$ cat src/rtl/guess_scorer_pkg.sv
// Shared game definitions: scorer state encoding, pin colour type and
// board RAM layout defaults, also used by the top-level game FSM.
package guess_scorer_pkg;

  typedef enum logic [2:0] {
    S_IDLE,
    S_GREEN,
    S_YELLOW,
    S_HINT_Y,
    S_HINT_G,
    S_FIN
  } scorer_state_e;

  localparam int PIN_COLOR_W_DEF  = 5;
  localparam int HINTS_OFFSET_DEF = 2048;

  typedef logic [PIN_COLOR_W_DEF-1:0] pin_color_t;

  // Effective pin count: requested count clamped to the board width.
  function automatic logic [4:0] eff_pins(input logic [4:0] cnt, input int max_pins);
    logic [4:0] lim;
    lim = 5'(max_pins);
    return (cnt > lim) ? lim : cnt;
  endfunction

endpackage

$ cat src/rtl/guess_scorer.sv
// Scores one guess against the secret: exact matches first (one pin per
// cycle, each pin also logged to board RAM), then an exhaustive pair scan
// for colour-only matches, then the two hint counts are written to RAM.
module guess_scorer
  import guess_scorer_pkg::*;
#(
  parameter int MAX_PINS     = 8,
  parameter int PIN_COLOR_W  = PIN_COLOR_W_DEF,
  parameter int RAM_ADDR_W   = 12,
  parameter int HINTS_OFFSET = HINTS_OFFSET_DEF
) (
  input  logic                            CLK,
  input  logic                            RST_N,
  input  logic                            START,
  input  logic                            ABORT,
  input  logic [MAX_PINS*PIN_COLOR_W-1:0] GUESS,
  input  logic [MAX_PINS*PIN_COLOR_W-1:0] SECRET,
  input  logic [4:0]                      PINS_COUNT,
  input  logic [7:0]                      ROW,
  output logic                            BUSY,
  output logic                            DONE,
  output logic [4:0]                      GREEN,
  output logic [4:0]                      YELLOW,
  output logic                            WIN,
  output logic                            RAM_WEN,
  output logic [RAM_ADDR_W-1:0]           RAM_WADDR,
  output logic [7:0]                      RAM_WDATA
);

  localparam int IDX_W  = (MAX_PINS > 1) ? $clog2(MAX_PINS) : 1;
  localparam int AW_EXT = RAM_ADDR_W + 8;

  scorer_state_e                   state_q;
  logic [MAX_PINS*PIN_COLOR_W-1:0] guess_q;
  logic [MAX_PINS*PIN_COLOR_W-1:0] secret_q;
  logic [7:0]                      row_q;
  logic [4:0]                      p_q;
  logic [4:0]                      pin_q;
  logic [4:0]                      g_q;
  logic [4:0]                      s_q;
  logic [4:0]                      green_cnt_q;
  logic [4:0]                      yellow_cnt_q;
  logic [MAX_PINS-1:0]             gmask_q;
  logic [MAX_PINS-1:0]             smask_q;
  logic [4:0]                      green_q;
  logic [4:0]                      yellow_q;
  logic                            win_q;
  logic                            done_q;

  logic [PIN_COLOR_W-1:0] guess_pin  [MAX_PINS];
  logic [PIN_COLOR_W-1:0] secret_pin [MAX_PINS];

  // Unpack the latched colour vectors into per-pin arrays.
  generate
    for (genvar gi = 0; gi < MAX_PINS; gi++) begin : g_unpack
      assign guess_pin[gi]  = guess_q[gi*PIN_COLOR_W +: PIN_COLOR_W];
      assign secret_pin[gi] = secret_q[gi*PIN_COLOR_W +: PIN_COLOR_W];
    end
  endgenerate

  // Indices are always below P <= MAX_PINS, so the narrow views are exact.
  logic [IDX_W-1:0] pin_idx, g_idx, s_idx;
  assign pin_idx = pin_q[IDX_W-1:0];
  assign g_idx   = g_q[IDX_W-1:0];
  assign s_idx   = s_q[IDX_W-1:0];

  logic [4:0] start_p_d;
  logic       green_hit_d, yellow_hit_d;
  logic       last_pin_d, last_g_d, last_s_d;

  assign start_p_d    = eff_pins(PINS_COUNT, MAX_PINS);
  assign green_hit_d  = (guess_pin[pin_idx] == secret_pin[pin_idx]);
  assign yellow_hit_d = (g_q != s_q) && (guess_pin[g_idx] == secret_pin[s_idx]) &&
                        !gmask_q[g_idx] && !smask_q[s_idx];
  assign last_pin_d   = (pin_q == p_q - 5'd1);
  assign last_g_d     = (g_q == p_q - 5'd1);
  assign last_s_d     = (s_q == p_q - 5'd1);

  // Scoring FSM: sequencing, match masks, counters and held results.
  always_ff @(posedge CLK) begin
    if (!RST_N) begin
      state_q      <= S_IDLE;
      guess_q      <= '0;
      secret_q     <= '0;
      row_q        <= '0;
      p_q          <= '0;
      pin_q        <= '0;
      g_q          <= '0;
      s_q          <= '0;
      green_cnt_q  <= '0;
      yellow_cnt_q <= '0;
      gmask_q      <= '0;
      smask_q      <= '0;
      green_q      <= '0;
      yellow_q     <= '0;
      win_q        <= 1'b0;
      done_q       <= 1'b0;
    end else begin
      done_q <= 1'b0;
      if (state_q != S_IDLE && ABORT) begin
        state_q <= S_IDLE;
      end else begin
        case (state_q)
          S_IDLE: begin
            if (START && !ABORT) begin
              guess_q      <= GUESS;
              secret_q     <= SECRET;
              row_q        <= ROW;
              p_q          <= start_p_d;
              pin_q        <= '0;
              g_q          <= '0;
              s_q          <= '0;
              green_cnt_q  <= '0;
              yellow_cnt_q <= '0;
              gmask_q      <= '0;
              smask_q      <= '0;
              state_q      <= (start_p_d == 5'd0) ? S_HINT_Y : S_GREEN;
            end
          end
          S_GREEN: begin
            if (green_hit_d) begin
              gmask_q[pin_idx] <= 1'b1;
              smask_q[pin_idx] <= 1'b1;
              green_cnt_q      <= green_cnt_q + 5'd1;
            end
            if (last_pin_d) state_q <= S_YELLOW;
            else            pin_q   <= pin_q + 5'd1;
          end
          S_YELLOW: begin
            if (yellow_hit_d) begin
              gmask_q[g_idx] <= 1'b1;
              smask_q[s_idx] <= 1'b1;
              yellow_cnt_q   <= yellow_cnt_q + 5'd1;
            end
            if (last_s_d) begin
              s_q <= '0;
              if (last_g_d) state_q <= S_HINT_Y;
              else          g_q     <= g_q + 5'd1;
            end else begin
              s_q <= s_q + 5'd1;
            end
          end
          S_HINT_Y: state_q <= S_HINT_G;
          S_HINT_G: state_q <= S_FIN;
          S_FIN: begin
            green_q  <= green_cnt_q;
            yellow_q <= yellow_cnt_q;
            win_q    <= (green_cnt_q == p_q) && (p_q != 5'd0);
            done_q   <= 1'b1;
            state_q  <= S_IDLE;
          end
          default: state_q <= S_IDLE;
        endcase
      end
    end
  end

  logic                  ram_wen_d;
  logic [RAM_ADDR_W-1:0] ram_waddr_d;
  logic [7:0]            ram_wdata_d;

  // Board RAM write port, decoded from state; an abort kills the write at once.
  always_comb begin
    ram_wen_d   = 1'b0;
    ram_waddr_d = '0;
    ram_wdata_d = '0;
    if (!ABORT) begin
      case (state_q)
        S_GREEN: begin
          ram_wen_d   = 1'b1;
          ram_waddr_d = RAM_ADDR_W'(AW_EXT'(row_q) * AW_EXT'(MAX_PINS) + AW_EXT'(pin_q));
          ram_wdata_d = 8'(guess_pin[pin_idx]);
        end
        S_HINT_Y: begin
          ram_wen_d   = 1'b1;
          ram_waddr_d = RAM_ADDR_W'(AW_EXT'(HINTS_OFFSET) + (AW_EXT'(row_q) << 1));
          ram_wdata_d = 8'(yellow_cnt_q);
        end
        S_HINT_G: begin
          ram_wen_d   = 1'b1;
          ram_waddr_d = RAM_ADDR_W'(AW_EXT'(HINTS_OFFSET) + (AW_EXT'(row_q) << 1) + AW_EXT'(1));
          ram_wdata_d = 8'(green_cnt_q);
        end
        default: ;
      endcase
    end
  end

  assign BUSY      = (state_q != S_IDLE);
  assign DONE      = done_q;
  assign GREEN     = green_q;
  assign YELLOW    = yellow_q;
  assign WIN       = win_q;
  assign RAM_WEN   = ram_wen_d;
  assign RAM_WADDR = ram_waddr_d;
  assign RAM_WDATA = ram_wdata_d;

endmodule

$ cat config.mk
export PLATFORM = asap7
export DESIGN_NAME = guess_scorer
export DESIGN_NICKNAME = d
export VERILOG_FILES = /design/src/rtl/guess_scorer_pkg.sv /design/src/rtl/guess_scorer.sv
export SDC_FILE = /design/constraint.sdc
export NUM_CORES = 1
export LEC_CHECK = 0
export BUFFER_PORTS_ARGS = -buffer_cell BUFx2_ASAP7_75t_R
export CORE_AREA = 1 1 16 16.2
export CORNER = TC
export DETAILED_ROUTE_END_ITERATION = 8
export DIE_AREA = 0 0 17 17.2
export PLACE_DENSITY_LB_ADDON = 0.05
export SYNTH_ARGS = -nofsm -noshare
export SYNTH_HDL_FRONTEND = slang
export SYNTH_SLANG_ARGS = --single-unit
$ cat constraint.sdc
# times in ps, capacitances in fF
create_clock -name CLK -period 620 [get_ports CLK]
set_input_delay 31 -clock CLK [delete_from_list [all_inputs] [get_ports CLK]]
set_output_delay 31 -clock CLK [all_outputs]
set_load 10 [all_outputs]
## Yosys cells after proc, flatten, opt, wreduce, memory -nomap -nowiden

Cells that the tools add are included.

- Reductions and logical operators: 30
- Muxes and demuxes: 55
- Bitwise logic cells: 9
- Eq/ne operators: 20
- Magnitude comparators: 10
- $add $sub $neg: 9

Operators with widths:

| kind | number |
|---|---|
| $mux W5 | 17 |
| $bmux W5 S3 | 4 |
| $pmux W5 S2 | 5 |
| $pmux W8 S3 | 2 |
| $mux W8 | 5 |
| $pmux W12 S3 | 1 |
| $or A8 B8 Y8 | 4 |
| $eq A5 B5 Y1 | 6 |
| $add A5 B1 Y5 const B | 5 |
| $ne A2 B2 Y1 const B | 8 |
| $reduce_and A4 Y1 | 4 |
| $pmux W3 S5 | 1 |
| $pmux W5 S3 | 1 |
| $add A11 B5 Y12 | 1 |
| $add A12 B1 Y12 const B | 1 |
| $add A12 B9 Y12 const A | 1 |
| $ge A4 B4 Y1 const B | 3 |
| $lt A3 B4 Y1 const B | 3 |
| $mux W12 | 1 |
| $mux W3 | 4 |
| $not A3 Y4 | 3 |
| $reduce_and A5 Y1 | 2 |
| $demux W1 S3 | 3 |
| $ge A3 B1 Y1 const B | 3 |
| other kinds (21) | 45 |

- Word-level logic and storage cells: 149
- Output and inout bits: 34
- Bits in registers: 149
- Input port bits: 97

## Longest topological paths before layout

Gate-level depths: netlist (run 1).

- Depth in word-level cells: 10
- Gate-level depth with buffers: 11
- Depth with buffers taken out: 8

## Worst setup path before layout (run 1)

No wires, ideal clock.

- Path type: reg2reg
- Start point: register pin_q[1]
- End point: register gmask_q[2]
- Period minus slack after synthesis: 384.5 ps
- Setup time: 20.3 ps
- Arrival time: 364.2 ps
- Cell stages (with the launch flop): 11
- Data required time: 599.7 ps
- Setup slack: 235.5 ps
- Path buffers: 2
- Path through: DFFHQNx1 -> INVx2 -> BUFx3 -> AO211x2 -> OA211x2 -> OR3x1 -> AOI22x1 -> AO31x2 -> AND3x2 -> BUFx6f -> AO32x2

- Word-level cells in the longest chain between the ends: 7
- Elaborated cells on any way between the ends: 18
- Classes of those cells: 2 x order compare; 2 x eq/ne; 10 x mux; 2 x bitwise; 2 x reduce/logical

RTL lines:

| element | line | RTL |
|---|---|---|
| from (decl) | guess_scorer.sv:38 | `logic [4:0] pin_q;` |
| from (signal assigned) | guess_scorer.sv:127 | `else pin_q <= pin_q + 5'd1;` |
| $lt A3 B4 Y1 (implied by the code) (tied with other cells) | guess_scorer.sv:122 | `gmask_q[pin_idx] <= 1'b1;` |
| $logic_and A1 B1 Y1 (implied by the code) or $bmux W5 S3 (tied branches) | guess_scorer.sv:122, guess_scorer.sv:72 |  |
| $mux W1 (implied by the code) or $mux W5 (tied branches) | guess_scorer.sv:122, guess_scorer.sv:72 |  |
| $demux W1 S3 or $mux W5 (tied branches) | guess_scorer.sv:122, guess_scorer.sv:72 |  |
| $or A8 B8 Y8 (no source line) or $eq A5 B5 Y1 (tied branches) | n/a |  |
| $mux W8 or $ne A2 B2 Y1 (tied branches) | n/a |  |
| $pmux W8 S3 or $reduce_and A5 Y1 (tied branches) | n/a |  |
| to (signal assigned) | guess_scorer.sv:115 | `gmask_q <= '0;` |
| to (signal, indexed assignment) | guess_scorer.sv:122 |  |
| to (signal, indexed assignment) | guess_scorer.sv:131 | `gmask_q[g_idx] <= 1'b1;` |
| to (decl) | guess_scorer.sv:43 | `logic [MAX_PINS-1:0] gmask_q;` |

Several ways; a longest one is shown, not always the timed one. The select of a mux whose other input is x is not followed.
A chain may end at the register's enable or synchronous reset.

## Final worst setup path (run 1)

- Start point: register pin_q[1]
- End point: register gmask_q[3]

Same word-level chain as after synthesis.

==> results of run 1 <==
worst reg2reg max path: cells and delay by family (launching register included):
kind | cells | stage delay [ps]
flip-flops | 1 | 62
buffers and inverters | 1 | 66
AND/OR/NAND/NOR | 2 | 98
AO/OA/AOI/OAI | 5 | 243
cell usage after synthesis, drive strengths merged:
library cell and count:
AND2 52, AND3 40, AND4 13, AND5 3
AO21 43, AO211 10, AO22 2, AO221 4
AO31 6, AO32 24, AO33 2, AOI21 6
AOI211 10, AOI22 3, AOI221 3, BUF 99
DFFHQN 148, FA 1, INV 119, NAND2 126
NAND3 4, NOR2 31, NOR3 5, OA21 28
OA211 166, OA22 2, OA221 1, OA31 10
OA33 3, OAI21 9, OAI22 13, OR2 61
OR3 47, OR4 12, OR5 6, TIELO 1
XNOR2 17, XOR2 14
kinds of logic (layout without fill, tap and decap cells):
group / Yosys count / after routing
adder cells (fa/ha/maj): 1 / 1
buffers and inverters: 218 / 467
flip-flops: 148 / 148
XOR/XNOR: 31 / 31
AO/OA/AOI/OAI: 345 / 345
other: 1 / 3
AND/OR/NAND/NOR: 400 / 400
through the flow:
stage | hold WS [ps] | setup WS, ps | instances | total power, mW | util
3_5_place_dp | 66.80 | 148.1 | 1298 | 0.7994 | 0.6509
4_1_cts | 0.2520 | 144.8 | 1506 | 1.096 | 0.7338
2_1_floorplan | 44.90 | 235.5 | 1146 | 0.7578 | -
3_3_place_gp | 66.60 | 152.0 | 1298 | 0.7977 | 0.6509
5_1_grt | 0.1876 | 126.8 | 1507 | 1.128 | 0.7341
6_report | 1.949 | 136.7 | 1507 | 1.103 | 0.7341
per-layer routing:
metal  track usage  vias up  wire [um]
M1               -     4514          -
M2          0.3217     6389       1221
M3          0.3084      760       1802
M4         0.02652      112        315
M5         0.02804        2         81
M6               0        0          0
M7               0        -          0
final timing paths:
check | start | to
min reg2reg | gmask_q[1] | gmask_q[1]
max reg2reg | pin_q[1] | gmask_q[3]
max | pin_q[1] | gmask_q[3]
min | PINS_COUNT[4] | p_q[1]
sequential cells by signal, summed over array words and instances (netlist names):
register,flops
guess_q,40
secret_q,40
gmask_q,8
row_q,8
smask_q,8
GREEN,5
YELLOW,5
g_q,5
green_cnt_q,5
pin_q,5
s_q,5
yellow_cnt_q,5
p_q,4
state_q,3
DONE,1
WIN,1
area by class of cell:
type	instances	area share
clock inverter	9	0.008343
inverter	119	0.03170
timing repair buffer	316	0.1405
tap	112	0.01967
sequential	148	0.2601
multi-input combinational	777	0.5116
clock buffer	23	0.02722
tie	3	0.0007904
power by group:
part | switching [mW] | internal, mW | total (mW)
clock network | 0.128 | 0.159 | 0.287
registers | 0.0363 | 0.344 | 0.381
logic | 0.221 | 0.214 | 0.435
==> reports/metrics.yaml, run 1 <==
yosys:
  synth_area_leaders: "DFFHQNx1 30%, OA211x2 14%, NAND2x1 7.8%"
  syn_inst: 1144
  yosys_warnings: 1
  ys_ff_latch: 148
  synth_compound_gate_area_share: 0.3054
  syn_avg_cell_area_sq_um: 0.1240
  synthXorXnorAreaFrac: 0.03506
  yosys.cell_types.count: 46
  synth_top_area_share: 0.3043
  synth_comb_area_leader: "compound AO/OA/AOI/OAI gates"
  seq_area_frac_synth: 0.3043
  synth_top_area_cell: "DFFHQNx1"
  syn_area_sq_um: 141.8
  synth-simple-area-share: 0.2571
  synthAdderAreaFrac: 0.001439
finish:
  multi_input_comb_area_sq_um: 84.94
  diodes: 0
  mostFrequentLayoutCells: "305 x BUFx2, 166 x OA211x2, 146 x DFFHQNx1, 126 x NAND2x1, 115 x INVx1"
  regArea_sq_um: 43.19
  drive_above_1_share: 0.5247
  n_fill_cell: 1164
  final_nets: 1480
  area_growth_pct: 17.08
  final_common_cell: "BUFx2"
  postLayoutCellArea_sq_um: 166.0
route:
  avgViaCountPerCell: 7.815
  dr.pass1.iters: 4
  wl_mm: 3.421
  wl_per_cell_um: 2.270
  drc: 0
  detail-route-antenna-nets: 0
  drt_iter0_markers: 343
  vias: 11780
global_route:
  grt_pass1_vias: 10750
  grt_pass1_wl_mm: 5.354
  track_usage: 0.1418
  grt_max_degree: 73
  overflow: 0
timing:
  tightest_slew_ps: 250.0
  rsz0062_at_grt: "no"
  min_period_over_period: 0.7795
  finalClockSkew_ps: 7.032
  setup_viol: 0
  max_freq_mhz: 2069
  period_needed_ps: 483.3
  slew_headroom: 0.2189
  tns_ps: 0
  slew_viol_final: 0
  hold_viol: 0
floorplanning:
  dieHeight_um: 17.20
  io_pins: 131
  die_w_um: 17
  rows: 56
  coreArea_sq_um: 226.2
  design.die.area_sq_um: 292.4
  start_util: 0.6270
critical_path:
  r2r_setup_slack_ps: 137
  path_buf_inv: 1
  cp_top_family: "compound AO/OA/AOI/OAI gates"
  crit_slowest_cell: "OA211x2"
  critPathKind: "flip-flop to flip-flop"
  r2r_cells: 8
  cp_common_cell: "AO31x2"
  crit_fanout: 67
  crit_path_start_kind: "flip-flop"
  critical_path_depth: 8
  crit_chain: "BUFx3 -> OA211x2 -> OR4x1 -> AOI221x1 -> AO31x2 -> AO31x2 -> AND3x2 -> AO32x2"
  max_stage_delay_ps: 89
  required_ps: 690
  endpoint_kind: "flip-flop"
  crit_arrival_ps: 553
outcome:
  outcome: "complete, no violations"
clock_network:
  cts_inserted_buffers: 17
  cts_setup_buffers: 0
  clock_latency_ps: 86
  cts_num_sinks: 148
  cts.path.max_buffers: 2
  cts_resized: 0
  root_buffer: "BUFx4"
  postCtsHoldBufs: 176
  clock_tree.htree_level_count: 4
  cts_tree: "done"
  cts.clk_slew.worst_paths_ps: 17
power_and_ir_drop:
  peakVddDrop_uv: 2726
  power_density_nw_per_um2: 6641
  p_leak_nw: 156.1
placement:
  hpwl_mm: 2.375
  port_buffers: 127
  place_area_sq_um: 147.2
  place.gp.congestion: 0.5940
hold_path:
  hold_depth: 4
  hold_path.class: "input pin to flip-flop"
flow_run:
  cap_violations: 0
(Power assumes the default switching activity.)
==> run 2: changes to the inputs <==
--- a/config.mk
+++ b/config.mk
@@ -6,10 +6,10 @@
 export NUM_CORES = 1
 export LEC_CHECK = 0
 export BUFFER_PORTS_ARGS = -buffer_cell BUFx2_ASAP7_75t_R
-export CORE_AREA = 1 1 16 16.2
+export CORE_AREA = 1 1 17.4 17.6
 export CORNER = TC
 export DETAILED_ROUTE_END_ITERATION = 8
-export DIE_AREA = 0 0 17 17.2
+export DIE_AREA = 0 0 18.4 18.6
 export PLACE_DENSITY_LB_ADDON = 0.05
 export SYNTH_ARGS = -nofsm -noshare
 export SYNTH_HDL_FRONTEND = slang
==> constraint.sdc (replaced) <==
# times in ps, capacitances in fF
create_clock -name CLK -period 390 [get_ports CLK]
set_input_delay 19.5 -clock CLK [delete_from_list [all_inputs] [get_ports CLK]]
set_output_delay 19.5 -clock CLK [all_outputs]
set_load 10 [all_outputs]
==> run 2 against run 1 <==
Compared with the run above: the flow now finishes with violations (negative setup slack); critical endpoint is now RAM_WADDR[11]; critical path depth increased by 1; worst setup slack got worse by 150 ps; clock-buffer cell count decreased by 3; utilization is 3.7 points lower; combinational power is 95% higher; die area rose by 17%; sequential cell count unchanged; largest cell class unchanged; critical path type is now flip-flop to output pin; first-iteration DRC count down 22%.
==> reports/metrics.yaml, run 2 (same netlist as run 1, synthesis figures left out) <==
hold_path:
  hold_path.class: "input pin to flip-flop"
  hold_depth: 5  # +1
critical_path:
  required_ps: 371  # -320 ps
  crit_chain: "OR2x2 -> FAx1 -> INVx1 -> OR3x1 -> OR2x2 -> OR3x1 -> OR3x1 -> NAND2x1 -> BUFx6f"
  critPathKind: "flip-flop to output pin"
  max_stage_delay_ps: 55  # -33 ps
  cp_common_cell: "OR3x1"
  r2r_cells: 11  # +3
  endpoint_kind: "output pin"
  path_buf_inv: 2  # +1
  crit_arrival_ps: 386  # -167 ps
  cp_top_family: "simple AND/OR/NAND/NOR gates"
  crit_path_start_kind: "flip-flop"
  critical_path_depth: 9  # +1
  crit_fanout: 3  # -96%
  crit_slowest_cell: "DFFHQNx1"
power_and_ir_drop:
  peakVddDrop_uv: 6649  # +140%
  total_power_mw: 1.930  # +75%
  p_leak_nw: 197.5  # +27%
  power_density_nw_per_um2: 10280  # +55%
outcome:
  outcome: "finished with violations"
  failed_checks: "negative setup slack"
timing:
  setup_slack_ps: -15.51  # -152.2 ps
  rsz0062_at_grt: "yes"
  slew_viol_final: 0  # unchanged
  hold_viol: 0  # unchanged
  max_freq_mhz: 2466
  tightest_slew_ps: 207.5  # -42.42 ps
  slew_headroom: 0.3514  # +0.1326
  setup_viol: 18  # +18
  min_period_over_period: 1.040
  period_needed_ps: 405.5
  finalClockSkew_ps: 8.721  # +1.689 ps
route:
  m3_length_mm: 2.105  # +17%
  wl_mm: 4.015  # +17%
  drt_iter0_markers: 266  # -22%
  dr.pass1.iters: 5  # +1
  routedLengthm2_mm: 1.440  # +18%
  vias: 12770  # +8.4%
  avgViaCountPerCell: 7.408  # -5.2%
  wl_per_cell_um: 2.329  # +2.6%
  drc: 0  # unchanged
  wl_m4_um: 362  # +15%
  detail-route-antenna-nets: 0  # unchanged
global_route:
  grt_pass1_vias: 11730  # +9.2%
  grt_max_degree: 130  # +78%
  overflow: 0  # unchanged
  track_usage: 0.1351  # -0.006741
  grt_pass1_wl_mm: 5.934  # +11%
clock_network:
  cts.path.max_buffers: 2  # unchanged
  cts_tree: "done"
  cts_inserted_buffers: 17  # unchanged
  clock_latency_ps: 89  # +3 ps
  cts.clk_slew.worst_paths_ps: 18  # about the same
  root_buffer: "BUFx4"
  cts_num_sinks: 148  # unchanged
  clock_tree.htree_level_count: 4  # unchanged
floorplanning:
  coreArea_sq_um: 269.5  # +19%
  die_w_um: 18.40  # +8.2%
  dieHeight_um: 18.60  # +8.1%
  rows: 61  # +8.9%
  start_util: 0.5262  # -0.1008
  design.die.area_sq_um: 342.2  # +17%
  io_pins: 131  # unchanged
finish:
  n_fill_cell: 1394  # +20%
  area_growth_pct: 32.40
  postLayoutCellArea_sq_um: 187.7  # +13%
  finalNonFillerCells: 1724  # +14%
  final_nets: 1687  # +14%
  diodes: 0  # unchanged
  drive_above_1_share: 0.5949  # +0.07015
  final_common_cell: "BUFx2"
  postLayoutCoreUtil: 0.6967  # -0.03738
  mostFrequentLayoutCells: "394 x BUFx2, 166 x OA211x2, 144 x DFFHQNx1, 125 x NAND2x1, 113 x INVx1"
  largest_registers: "guess_q (40), secret_q (40)"
placement:
  place_area_sq_um: 154.0  # +4.6%
  place.gp.congestion: 0.6214  # +4.6%
  port_buffers: 127  # unchanged
  placed_cells: 1371  # +5.6%
  dp_slack_ps: 0.4908  # -147.6 ps
  hpwl_mm: 2.658  # +12%
flow_run:
  cap_violations: 0  # unchanged
==> run 2: cell count changes in the layout (fill, tap and decap cells not counted), sizes merged <==
cell	before	now
CKINVDC	2	3
BUF	339	542
AND3	40	41
INV	126	128
==> run 2: layer usage <==
layer / global-route usage / part of all wire / vias to the layer above
M7: 0 / 0 / -
M6: 0 / 0 / 0
M5: 0.02662 / 0.027 / 0
M4: 0.02653 / 0.090 / 124
M3: 0.2980 / 0.52 / 833
M2: 0.3007 / 0.36 / 6886
M1: - / - / 4929
==> run 2: worst reg2reg max path, stage by stage, from the launching register on <==
cell and delay (ps):
DFFHQNx2 64, BUFx6f 25, BUFx12f 20, BUFx6f 18
NAND2x1 8, OA211x2 40, OR4x1 44, AO221x1 33
OA31x2 32, OR3x2 42, OA211x2 37, OA31x2 24
==> run 2: layout make-up <==
class                           instances  area [sq um]  area share
Clock buffer                           20         4.214     0.02244
Clock inverter                         12         2.143     0.01142
Inverter                              119         5.322     0.02835
Multi-Input combinational cell        778         86.09      0.4586
Sequential cell                       148         43.22      0.2302
Tap cell                              122         3.558     0.01895
Tie cell                                3        0.1312   0.0006989
Timing Repair Buffer                  522         43.07      0.2294
==> run 2: per-stage QoR <==
stage          setup TNS [ps]  hold WS (ps)
3_5_place_dp                0         55.30
3_3_place_gp                0         55.16
6_report               -109.7         2.181
4_1_cts                -42.78       0.06200
5_1_grt                -265.7         1.328
2_1_floorplan               0         33.40
==> run 2: worst paths after layout <==
kind                               startpoint             end  slack (ps)
worst max-delay path                 pin_q[3]   RAM_WADDR[11]         -16
worst min-delay path            PINS_COUNT[3]      state_q[1]           2
worst max register to register       pin_q[1]  green_cnt_q[1]          -6
worst min register to register     gmask_q[1]      gmask_q[1]          69
==> run 2: power breakdown <==
part | leakage [nW] | internal, mW | switching, mW
Clock | 8.36 | 0.250 | 0.227
Combinational | 156 | 0.447 | 0.402
Sequential | 33.1 | 0.547 | 0.0564
==> run 2: repair_timing <==
| item | CTS | global route |
|---|---|---|
| endpoints found under the hold margin | 98 | 6 |
| pin swaps | 10 | 34 |
| hold buffers | 268 | 6 |
| resized for setup | 30 | 41 |
| cloned | 3 | 6 |
| setup endpoints to repair | 15 | 38 |
| setup buffers | 20 | 18 |
==> run 3: changes to the inputs <==
--- a/config.mk
+++ b/config.mk
@@ -5,7 +5,7 @@
 export SDC_FILE = /design/constraint.sdc
 export NUM_CORES = 1
 export LEC_CHECK = 0
-export BUFFER_PORTS_ARGS = -buffer_cell BUFx2_ASAP7_75t_R
+export BUFFER_PORTS_ARGS = -buffer_cell BUFx3_ASAP7_75t_R
 export CORE_AREA = 1 1 17.4 17.6
 export CORNER = TC
 export DETAILED_ROUTE_END_ITERATION = 8
@@ -14,3 +14,4 @@
 export SYNTH_ARGS = -nofsm -noshare
 export SYNTH_HDL_FRONTEND = slang
 export SYNTH_SLANG_ARGS = --single-unit
+export TNS_END_PERCENT = 1
==> run 3 against run 2 <==
Compared with the run above: the flow finishes with violations (max-slew violations, negative setup slack); first-iteration DRC count is 3.0% higher; critical path depth decreased by 1; non-clock buffer count down 35; combinational power fell by 4.0%; sequential power is 0.7% lower; clock skew up 0.20 ps; global-route usage shrank 0.22 points; via count down 2.5%; die area unchanged; final cell count fell by 2.1%; clock-buffer cell count decreased by 1; critical endpoint is now RAM_WDATA[4]; largest power group unchanged; highest routed layer is now M6.
==> reports/metrics.yaml, run 3 (same netlist as run 1, synthesis figures left out) <==
outcome:
  outcome: "finished with violations"
  failed_checks: "max-slew violations, negative setup slack"
critical_path:
  required_ps: 371  # about the same
  endpoint_kind: "output pin"
  r2r-end: "secret_q[28]"
  crit_arrival_ps: 393  # +7 ps
  critPathKind: "flip-flop to output pin"
  crit_path_start_kind: "flip-flop"
  r2r_start: "state_q[2]"
  r2r_setup_slack_ps: -15  # -8 ps
  crit_fanout: 32  # +29
  r2r_cells: 7  # -4
power_and_ir_drop:
  power_density_nw_per_um2: 10200  # -0.71%
  p_leak_nw: 189.5  # -4.1%
  peakVddDrop_uv: 4674  # -30%
clock_network:
  cts_num_sinks: 148  # unchanged
  clock_tree.htree_level_count: 4  # unchanged
  cts.clk_slew.worst_paths_ps: 19  # about the same
  cts_tree: "done"
  cts.path.max_buffers: 2  # unchanged
  cts_inserted_buffers: 17  # unchanged
  clock_latency_ps: 90  # about the same
  root_buffer: "BUFx4"
finish:
  mostFrequentLayoutCells: "276 x BUFx2, 193 x BUFx3, 166 x OA211x2, 146 x DFFHQNx1, 126 x NAND2x1"
  n_fill_cell: 1365  # -2.1%
  regArea_sq_um: 43.19  # about the same
  diodes: 0  # unchanged
  multi_input_comb_area_sq_um: 85.21  # -1.0%
  final_nets: 1651  # -2.1%
  area_growth_pct: 29.95
  postLayoutCellArea_sq_um: 184.3  # -1.8%
  final_common_cell: "BUFx2"
  drive_above_1_share: 0.5785  # -0.01634
  largest_registers: "guess_q (40), secret_q (40)"
route:
  drc: 0  # unchanged
  avgViaCountPerCell: 7.381  # -0.37%
  vias: 12460  # -2.5%
  m3_length_mm: 2.023  # -3.9%
  detail-route-antenna-nets: 0  # unchanged
  wl_per_cell_um: 2.257  # -3.1%
  wl_m4_um: 283  # -22%
  dr.pass1.iters: 4  # -1
  drt_iter0_markers: 274  # +3.0%
  wl_mm: 3.809  # -5.1%
  routedLengthm2_mm: 1.400  # -2.8%
floorplanning:
  io_pins: 131  # unchanged
  rows: 61  # unchanged
  die_w_um: 18.40  # unchanged
  design.die.area_sq_um: 342.2  # unchanged
  dieHeight_um: 18.60  # unchanged
  start_util: 0.5262  # unchanged
  coreArea_sq_um: 269.5  # unchanged
placement:
  place_area_sq_um: 156.2  # +1.4%
  place.gp.congestion: 0.6200  # -0.23%
  hpwl_mm: 2.663  # +0.17%
  port_buffers: 127  # unchanged
timing:
  period_needed_ps: 412.9  # +7.340 ps
  setup_viol: 44  # +26
  max_freq_mhz: 2422  # -1.8%
  worst_hold_slack_ps: 5.459  # +3.277 ps
  tightest_slew_ps: 352.4  # +144.8 ps
  finalClockSkew_ps: 8.921  # +0.2003 ps
  hold_viol: 0  # unchanged
  slew_headroom: -0.1011  # -0.4526
  rsz0062_at_grt: "yes"
  slew_viol_final: 36  # +36
  setup_slack_ps: -22.85  # -7.340 ps
  min_period_over_period: 1.059  # +0.01882
hold_path:
  hold_path.class: "input pin to flip-flop"
  min-delay-start: "START"
  hold_depth: 5  # unchanged
  min_to: "g_q[2]"
global_route:
  grt_pass1_vias: 11450  # -2.4%
  overflow: 0  # unchanged
  grt_pass1_wl_mm: 5.821  # -1.9%
  grt_max_degree: 130  # unchanged
  track_usage: 0.1328  # -0.002239
flow_run:
  cap_violations: 0  # unchanged
## run 3: cell types whose count changed in the layout (fill, tap and decap cells not counted), moves of 3 or more
cell / delta
BUFx6f: -20
CKINVDCx5p33: +3
BUFx3: +107
BUFx2: -118
BUFx12f: -3
## run 3: final cells by class
| cell class | count | share of cell area |
|---|---|---|
| clock buffers | 19 | 0.02176 |
| well taps | 122 | 0.01931 |
| multi-input cells | 777 | 0.4624 |
| repair buffers | 487 | 0.2190 |
| tie cells | 3 | 0.0007121 |
| inverters | 119 | 0.02856 |
| flip-flops and latches | 148 | 0.2344 |
| clock inverters | 13 | 0.01393 |
## run 3: critical path, stage by stage, from the launching register on
cell and delay (ps):
DFFHQNx2 65, BUFx10 32, NAND2x1 13, OA211x2 39, BUFx3 22, OR3x1 30
OA211x2 38, AO21x1 23, BUFx3 29
## run 3: where the power goes
group	switching, mW	total (mW)	internal (mW)	leakage [nW]
Clock	0.226	0.465	0.240	8.03
Combinational	0.387	0.815	0.428	148
Sequential	0.0533	0.600	0.547	33.0
## run 3: timing repair
action                                 CTS  global route
gates resized for setup                 12             4
pin swaps                                5             2
setup buffers                            6             2
endpoints found under the hold margin  101             3
setup endpoints to repair               16            39
hold buffers                           273             3
## run 3: per-stage QoR
stage	setup slack (ps)	utilization	total power [mW]	setup TNS, ps	std cells
3_5_place_dp	-0.7585	0.5798	1.334	-1.491	1372
3_3_place_gp	0.7761	0.5798	1.333	0	1372
5_1_grt	-32.92	0.6838	1.922	-334.7	1688
4_1_cts	-17.74	0.6813	1.864	-103.3	1683
2_1_floorplan	5.482	-	1.205	0	1146
6_report	-22.85	0.6838	1.880	-387.7	1688
## run 3: how the worst max path moves through the flow
stage / startpoint / end / slack (ps) / cells after the start
floorplan: pin_q[1] / gmask_q[2] / 5 / 10
global placement: pin_q[1] / gmask_q[3] / 0.8 / 9
detailed placement: pin_q[1] / gmask_q[3] / -0.8 / 9
CTS: row_q[0] / RAM_WADDR[11] / -18 / 9
global route: row_q[0] / RAM_WADDR[11] / -33 / 9
finish: pin_q[1] / RAM_WDATA[4] / -23 / 8
## run 3: layer usage
layer	GRT usage	share of wire	up-vias
M1	-	-	4856
M3	0.2962	0.53	700
M2	0.2891	0.37	6779
M5	0.02627	0.024	4
M6	0	0.0018	0
M4	0.02878	0.074	120
M7	0	0	-
